### src/rtl/m2vside3_if.sv
`default_nettype none
// ============================================================================
// Module : m2vside3_if
// Purpose: Signal bundle between stage 2, the stage-3 side-info container and
//          stage 4 of the MPEG2 pipeline.
// Ports  : s2_* / mb_start / block_start  -> into stage 3
//          s3_*                           <- out of stage 3
// Rev    : 1.0  initial release
// ============================================================================
interface m2vside3_if #(
  parameter int MBX_WIDTH = 6,
  parameter int MBY_WIDTH = 5
);
  logic [MBX_WIDTH-1:0] s2_mb_x;
  logic [MBY_WIDTH-1:0] s2_mb_y;
  logic                 s2_mb_intra;
  logic [5:0]           s2_cbp;
  logic                 s2_enable;
  logic                 mb_start;
  logic                 block_start;

  logic [MBX_WIDTH-1:0] s3_mb_x;
  logic [MBY_WIDTH-1:0] s3_mb_y;
  logic                 s3_mb_intra;
  logic [2:0]           s3_block;
  logic                 s3_coded;
  logic                 s3_enable;
  logic                 s3_ready;
  logic                 s3_mb_done;
  logic                 s3_overflow;

  // Stage-3 side of the bundle
  modport slave (
    input  s2_mb_x, s2_mb_y, s2_mb_intra, s2_cbp, s2_enable, mb_start, block_start,
    output s3_mb_x, s3_mb_y, s3_mb_intra, s3_block, s3_coded, s3_enable,
           s3_ready, s3_mb_done, s3_overflow
  );

  // Upstream/downstream (driver) side of the bundle
  modport master (
    output s2_mb_x, s2_mb_y, s2_mb_intra, s2_cbp, s2_enable, mb_start, block_start,
    input  s3_mb_x, s3_mb_y, s3_mb_intra, s3_block, s3_coded, s3_enable,
           s3_ready, s3_mb_done, s3_overflow
  );
endinterface
`default_nettype wire

### src/rtl/m2vside3.sv
`default_nettype none
// ============================================================================
// Module : m2vside3
// Purpose: MPEG2 side-information container, 3rd stage. Holds one active
//          macroblock plus one pending macroblock and walks the six 4:2:0
//          blocks (Y0..Y3, Cb, Cr) of the active one, advancing on each
//          block_start pulse from stage 4.
// Ports  : clk      - clock
//          reset_n  - asynchronous reset, active low
//          bus      - m2vside3_if.slave (s2_* inputs, mb_start, block_start,
//                     s3_* registered outputs)
// Rev    : 1.0  initial release
// ============================================================================
module m2vside3 #(
  parameter int MBX_WIDTH = 6,
  parameter int MBY_WIDTH = 5
) (
  input  wire logic   clk,
  input  wire logic   reset_n,
  m2vside3_if.slave   bus
);

  localparam logic [2:0] C_LAST_BLK = 3'd5;

  // Slot state
  logic                 r_act_v, r_pnd_v;
  logic [2:0]           r_blk;
  logic [MBX_WIDTH-1:0] r_act_x, r_pnd_x;
  logic [MBY_WIDTH-1:0] r_act_y, r_pnd_y;
  logic                 r_act_intra, r_pnd_intra;
  logic [5:0]           r_act_cbp, r_pnd_cbp;
  logic                 r_act_en, r_pnd_en;
  // Registered outputs that are not plain copies of slot state
  logic                 r_coded, r_enable, r_ready, r_done, r_ovf;

  // Next-state values
  logic                 w_act_v, w_pnd_v;
  logic [2:0]           w_blk;
  logic [MBX_WIDTH-1:0] w_act_x, w_pnd_x;
  logic [MBY_WIDTH-1:0] w_act_y, w_pnd_y;
  logic                 w_act_intra, w_pnd_intra;
  logic [5:0]           w_act_cbp, w_pnd_cbp;
  logic                 w_act_en, w_pnd_en;
  logic                 w_done, w_ovf, w_coded;
  logic                 w_last, w_free;
  logic [2:0]           w_idx;

  // Block 5 of the active MB is being consumed this edge
  assign w_last = r_act_v & bus.block_start & (r_blk == C_LAST_BLK);
  // Active slot is empty or is being vacated this edge
  assign w_free = ~r_act_v | w_last;

  // --------------------------------------------------------------------------
  // Next-state logic
  // --------------------------------------------------------------------------
  always_comb begin
    w_act_v     = r_act_v;
    w_pnd_v     = r_pnd_v;
    w_blk       = r_blk;
    w_act_x     = r_act_x;
    w_act_y     = r_act_y;
    w_act_intra = r_act_intra;
    w_act_cbp   = r_act_cbp;
    w_act_en    = r_act_en;
    w_pnd_x     = r_pnd_x;
    w_pnd_y     = r_pnd_y;
    w_pnd_intra = r_pnd_intra;
    w_pnd_cbp   = r_pnd_cbp;
    w_pnd_en    = r_pnd_en;
    w_done      = w_last;
    w_ovf       = r_ovf;

    if (w_free) begin
      if (r_pnd_v) begin
        // Pending MB moves up; a simultaneous mb_start refills pending
        w_act_v     = 1'b1;
        w_blk       = 3'd0;
        w_act_x     = r_pnd_x;
        w_act_y     = r_pnd_y;
        w_act_intra = r_pnd_intra;
        w_act_cbp   = r_pnd_cbp;
        w_act_en    = r_pnd_en;
        w_pnd_v     = bus.mb_start;
        if (bus.mb_start) begin
          w_pnd_x     = bus.s2_mb_x;
          w_pnd_y     = bus.s2_mb_y;
          w_pnd_intra = bus.s2_mb_intra;
          w_pnd_cbp   = bus.s2_cbp;
          w_pnd_en    = bus.s2_enable;
        end
      end else if (bus.mb_start) begin
        // Straight into the active slot, no idle gap
        w_act_v     = 1'b1;
        w_blk       = 3'd0;
        w_act_x     = bus.s2_mb_x;
        w_act_y     = bus.s2_mb_y;
        w_act_intra = bus.s2_mb_intra;
        w_act_cbp   = bus.s2_cbp;
        w_act_en    = bus.s2_enable;
      end else begin
        w_act_v = 1'b0;
        w_blk   = 3'd0;
      end
    end else begin
      if (bus.block_start) begin
        w_blk = r_blk + 3'd1;
      end
      if (bus.mb_start) begin
        if (!r_pnd_v) begin
          w_pnd_v     = 1'b1;
          w_pnd_x     = bus.s2_mb_x;
          w_pnd_y     = bus.s2_mb_y;
          w_pnd_intra = bus.s2_mb_intra;
          w_pnd_cbp   = bus.s2_cbp;
          w_pnd_en    = bus.s2_enable;
        end else begin
          w_ovf = 1'b1;
        end
      end
    end
  end

  // cbp bit 5 belongs to block 0, bit 0 to block 5
  assign w_idx   = C_LAST_BLK - w_blk;
  assign w_coded = w_act_v & (w_act_intra | w_act_cbp[w_idx]);

  // --------------------------------------------------------------------------
  // State register
  // --------------------------------------------------------------------------
  always_ff @(posedge clk or negedge reset_n) begin
    if (!reset_n) begin
      r_act_v     <= 1'b0;
      r_pnd_v     <= 1'b0;
      r_blk       <= 3'd0;
      r_act_x     <= '0;
      r_act_y     <= '0;
      r_act_intra <= 1'b0;
      r_act_cbp   <= 6'd0;
      r_act_en    <= 1'b0;
      r_pnd_x     <= '0;
      r_pnd_y     <= '0;
      r_pnd_intra <= 1'b0;
      r_pnd_cbp   <= 6'd0;
      r_pnd_en    <= 1'b0;
      r_coded     <= 1'b0;
      r_enable    <= 1'b0;
      r_ready     <= 1'b1;
      r_done      <= 1'b0;
      r_ovf       <= 1'b0;
    end else begin
      r_act_v     <= w_act_v;
      r_pnd_v     <= w_pnd_v;
      r_blk       <= w_blk;
      r_act_x     <= w_act_x;
      r_act_y     <= w_act_y;
      r_act_intra <= w_act_intra;
      r_act_cbp   <= w_act_cbp;
      r_act_en    <= w_act_en;
      r_pnd_x     <= w_pnd_x;
      r_pnd_y     <= w_pnd_y;
      r_pnd_intra <= w_pnd_intra;
      r_pnd_cbp   <= w_pnd_cbp;
      r_pnd_en    <= w_pnd_en;
      r_coded     <= w_coded;
      r_enable    <= w_act_v & w_act_en;
      r_ready     <= ~w_pnd_v;
      r_done      <= w_done;
      r_ovf       <= w_ovf;
    end
  end

  // --------------------------------------------------------------------------
  // Outputs (all straight from flops)
  // --------------------------------------------------------------------------
  assign bus.s3_mb_x     = r_act_x;
  assign bus.s3_mb_y     = r_act_y;
  assign bus.s3_mb_intra = r_act_intra;
  assign bus.s3_block    = r_blk;
  assign bus.s3_coded    = r_coded;
  assign bus.s3_enable   = r_enable;
  assign bus.s3_ready    = r_ready;
  assign bus.s3_mb_done  = r_done;
  assign bus.s3_overflow = r_ovf;

endmodule
`default_nettype wire

### src/flat_wrapper.sv
// flat-port wrapper written by rule: the top's interface ports become plain ports
module m2vside3_flat 
#(
  parameter int MBX_WIDTH = 6,
  parameter int MBY_WIDTH = 5
)
  (clk, reset_n, bus_s2_mb_x, bus_s2_mb_y, bus_s2_mb_intra, bus_s2_cbp, bus_s2_enable, bus_mb_start, bus_block_start, bus_s3_mb_x, bus_s3_mb_y, bus_s3_mb_intra, bus_s3_block, bus_s3_coded, bus_s3_enable, bus_s3_ready, bus_s3_mb_done, bus_s3_overflow);
  m2vside3_if #(.MBX_WIDTH(MBX_WIDTH), .MBY_WIDTH(MBY_WIDTH)) bus_i ();
  input  wire logic clk;
  input  wire logic reset_n;
  input wire logic [$bits(bus_i.s2_mb_x)-1:0] bus_s2_mb_x;
  input wire logic [$bits(bus_i.s2_mb_y)-1:0] bus_s2_mb_y;
  input wire logic [$bits(bus_i.s2_mb_intra)-1:0] bus_s2_mb_intra;
  input wire logic [$bits(bus_i.s2_cbp)-1:0] bus_s2_cbp;
  input wire logic [$bits(bus_i.s2_enable)-1:0] bus_s2_enable;
  input wire logic [$bits(bus_i.mb_start)-1:0] bus_mb_start;
  input wire logic [$bits(bus_i.block_start)-1:0] bus_block_start;
  output wire logic [$bits(bus_i.s3_mb_x)-1:0] bus_s3_mb_x;
  output wire logic [$bits(bus_i.s3_mb_y)-1:0] bus_s3_mb_y;
  output wire logic [$bits(bus_i.s3_mb_intra)-1:0] bus_s3_mb_intra;
  output wire logic [$bits(bus_i.s3_block)-1:0] bus_s3_block;
  output wire logic [$bits(bus_i.s3_coded)-1:0] bus_s3_coded;
  output wire logic [$bits(bus_i.s3_enable)-1:0] bus_s3_enable;
  output wire logic [$bits(bus_i.s3_ready)-1:0] bus_s3_ready;
  output wire logic [$bits(bus_i.s3_mb_done)-1:0] bus_s3_mb_done;
  output wire logic [$bits(bus_i.s3_overflow)-1:0] bus_s3_overflow;
  assign bus_i.s2_mb_x = bus_s2_mb_x;
  assign bus_i.s2_mb_y = bus_s2_mb_y;
  assign bus_i.s2_mb_intra = bus_s2_mb_intra;
  assign bus_i.s2_cbp = bus_s2_cbp;
  assign bus_i.s2_enable = bus_s2_enable;
  assign bus_i.mb_start = bus_mb_start;
  assign bus_i.block_start = bus_block_start;
  assign bus_s3_mb_x = bus_i.s3_mb_x;
  assign bus_s3_mb_y = bus_i.s3_mb_y;
  assign bus_s3_mb_intra = bus_i.s3_mb_intra;
  assign bus_s3_block = bus_i.s3_block;
  assign bus_s3_coded = bus_i.s3_coded;
  assign bus_s3_enable = bus_i.s3_enable;
  assign bus_s3_ready = bus_i.s3_ready;
  assign bus_s3_mb_done = bus_i.s3_mb_done;
  assign bus_s3_overflow = bus_i.s3_overflow;
  m2vside3 #(.MBX_WIDTH(MBX_WIDTH), .MBY_WIDTH(MBY_WIDTH)) u_core (.clk(clk), .reset_n(reset_n), .bus(bus_i));
endmodule
### config.mk
export PLATFORM = ihp-sg13g2
export DESIGN_NAME = m2vside3_flat
export DESIGN_NICKNAME = d
export VERILOG_FILES = /design/src/rtl/m2vside3_if.sv /design/src/rtl/m2vside3.sv /design/src/flat_wrapper.sv
export SDC_FILE = /design/constraint.sdc
export NUM_CORES = 1
export LEC_CHECK = 0
export BUFFER_PORTS_ARGS = -buffer_cell sg13g2_buf_2
export CAP_MARGIN = 10
export CORE_MARGIN = 30
export CORE_UTILIZATION = 59
export DETAILED_ROUTE_END_ITERATION = 10
export GPL_ROUTABILITY_DRIVEN = 0
export PLACE_DENSITY = 0.86
export SLEW_MARGIN = 10
export SYNTH_ARGS = -nofsm -noshare
export SYNTH_HDL_FRONTEND = slang
export SYNTH_SLANG_ARGS = --single-unit
### constraint.sdc
create_clock -name clk -period 3.4 [get_ports clk]
set_input_delay 0.51 -clock clk [delete_from_list [all_inputs] [get_ports clk]]
set_output_delay 0.51 -clock clk [all_outputs]
set_load 0.005 [all_outputs]
==> impl_metrics.ini <==
[run_status]
status = finished clean

[worst_setup_path]
cp-start-kind = primary input
r2r_slack_ns = 1.83
worstReg2RegStart = u_core.bus.s3_block[2]
crit_start = bus_block_start
end_kind = register
critPathMaxFanout = 7
timing.rr.end = u_core.r_pnd_x[1]
r2r_cells = 6
required_ns = 3.51
critPathArrivalTime_ns = 1.78
crit_path_end = u_core.r_pnd_x[1]
path_class = primary input to register

[global_route]
grt_pass1_vias = 1696
grt_max_degree = 9
grt_pass1_wl_um = 10900
antenna_found_initial = 0
grt_use_total_pct = 4.90
grt-ovfl-total = 0

[routing]
wl_um = 7050
firstDrtPassIters = 4
num_vias = 1608
dr_wl_metal4_um = 145
via_per_inst = 6.23
dr.first_iter.drc_count = 108
detail_route.drc_violations = 0
wl_metal2_um = 3900
antenna_left = 0
wire_per_inst_um = 27.3
dr_wl_metal3_um = 3010

[die]
start_util_pct = 61.8
core_um2 = 6520
core.rowCount = 21
die_h_um = 143
die_x_um = 143
die-area_um2 = 20300
ios = 43
nWellTaps = 0

[logic_synthesis]
syn_area_um2 = 4030
ys_types = 27
synth_warnings = 1
syn_avg_cell_area_um2 = 20.0
synth-seq-cells = 48
synth_area_leaders = dfrbpq_1 (58%), mux2_1 (9.0%), a21oi_1 (5.9%), nand3_1 (3.6%), nor2_1 (3.2%)
yosysTopAreaCellShare_pct = 58.4
ys_seq_area_share_pct = 58.4
syn_nets = 224
yosys.area.top_type = dfrbpq_1
netlist_instances = 201

[cells_and_area]
nets = 283
final-seq-area_um2 = 2350
insertedDiodeCount = 0
area_growth_pct = 10.5
fill_cells = 306
multi_input_area_um2 = 1430
drive_above_1_share_pct = 21.7
final_cells = 258

[sta]
fin_tns_setup_ns = 0
fin_skew_ns = 0.00593
fin_worst_hold_slack_ns = 0.299
worstMarginPinSlew_ns = 0.392
maxSlewHeadroom_pct = 84.4
drv_fanout = 0
fmax_mhz = 596
rsz0062_at_grt = false
drv_slew = 0
hold_viol_final = 0
setup_viol = 0
timing.final.crit_share_pct = 49.3
layout_min_cycle_time_ns = 1.68

[clocking]
cts_root_buf = buf_4
cts_buffer_depth = 2
clkLatencyLatePin_ns = 0.23
cts_hold_buf = 0
htree_levels = 3
clkTransAtPathRegs_ns = 0.04
post-cts-setup-buffer-count = 0
cts_resized = 0
cts.sinks = 48
cts_buffers = 9
cts_tree = built

[pwr]
p_int_mw = 1.43
p_sw_share_pct = 21.7
combPwrFrac_pct = 24.3
switchingPower_uw = 398
peakVddDrop_mv = 4.25
p_leak_nw = 157
powerDensity_nw_per_um2 = 412
clockPowerShare_pct = 11.6
seqPwrFrac_pct = 64.2

[placement]
placedCellCount = 249
io_buffers = 42
hpwl_um = 5650

[flow_run]
maxCapViolations = 0

[worst_hold_path]
hold_class = register to register
-- cells in the mapped netlist, drive strengths merged --
master / number
dfrbpq: 48
a21oi: 27
mux2: 20
nor2: 20
nand3: 16
and2: 15
buf: 12
o21ai: 10
a22oi: 7
nand2: 7
inv: 5
nand2b: 3
nor2b: 2
nor4: 2
xnor2: 2
a21o: 1
nand3b: 1
nand4: 1
nor3: 1
or4: 1
-- sequential cells by signal (all words and copies together) (netlist names), 3 cells and up --
name and flops:
u_core.r_pnd_cbp 6, u_core.bus.s3_mb_x 6, u_core.bus.s3_mb_y 5, u_core.r_pnd_y 5
u_core.bus.s3_block 3, u_core.r_act_cbp 6, u_core.r_pnd_x 6
-- power groups by stage --
stage          Clock (mW)  Combinational, mW  Sequential [mW]
2_1_floorplan           0              0.314             1.17
5_1_grt             0.231              0.495             1.19
3_5_place_dp            0              0.447             1.18
6_report            0.212              0.444             1.17
3_3_place_gp            0              0.435             1.18
4_1_cts             0.215              0.450             1.17
-- cell type report --
type                    instances  share of cell area (%)
clock buffers                   9                    2.94
inverters                       5                   0.612
multi-input cells             136                    32.1
flip-flops and latches         48                    52.9
repair buffers                 60                    11.5
-- metrics by stage --
stage | instance area (um^2) | util (%) | worst slack, ns | power [mW]
after floorplan | 4030 | - | 1.90 | 1.48
after global placement | 4320 | 66.2 | 1.52 | 1.62
after detailed placement | 4320 | 66.2 | 1.48 | 1.63
after CTS | 4450 | 68.3 | 1.73 | 1.84
after global routing | 4450 | 68.3 | 1.62 | 1.92
final | 4450 | 68.3 | 1.72 | 1.83
-- cell families after synthesis --
group / synth area share (%)
and+or+nand+nor: 15.0
DFF: 58.4
AOI/OAI and AO/OA: 10.7
muxes: 9.01
buffers and inverters: 6.17
xor gates and xnor gates: 0.721
-- layer usage --
metal | part of all wire [%] | up-vias | global-route usage, %
Metal1 | - | 855 | -
Metal2 | 55 | 719 | 12.8
Metal3 | 43 | 34 | 7.43
Metal4 | 2.1 | 0 | 0
Metal5 | 0 | - | 0
-- cells in the final DEF, fill, tap and decap left out, drive strengths merged, types with 2 or more instances in the layout --
cell type and count:
nor4 2, nand2 7, o21ai 10, buf 69, and2 15, nand3 16, dfrbpq 48, nor2b 2
nand2b 3, mux2 20, inv 5, nor2 20, xnor2 2, a22oi 7, a21oi 27
-- worst min-delay path by stage --
stage,from,end,slack [ns],cells past startpoint
2_1_floorplan,u_core.bus.s3_overflow,u_core.bus.s3_overflow,0.27,1
3_3_place_gp,u_core.bus.s3_overflow,u_core.bus.s3_overflow,0.27,1
3_5_place_dp,u_core.bus.s3_mb_y[4],u_core.bus.s3_mb_y[4],0.29,2
4_1_cts,u_core.bus.s3_mb_y[4],u_core.bus.s3_mb_y[4],0.31,2
5_1_grt,u_core.bus.s3_mb_x[5],u_core.bus.s3_mb_x[5],0.32,2
6_report,u_core.bus.s3_overflow,u_core.bus.s3_overflow,0.30,1
-- worst max-delay path, stage by stage --
cell     delay (ns)
buf_2          0.06
and2_2         0.14
a21o_1         0.20
nor2_1         0.06
o21ai_1        0.33
buf_1          0.28
mux2_1         0.21
Power figures use the tool's default switching activity.
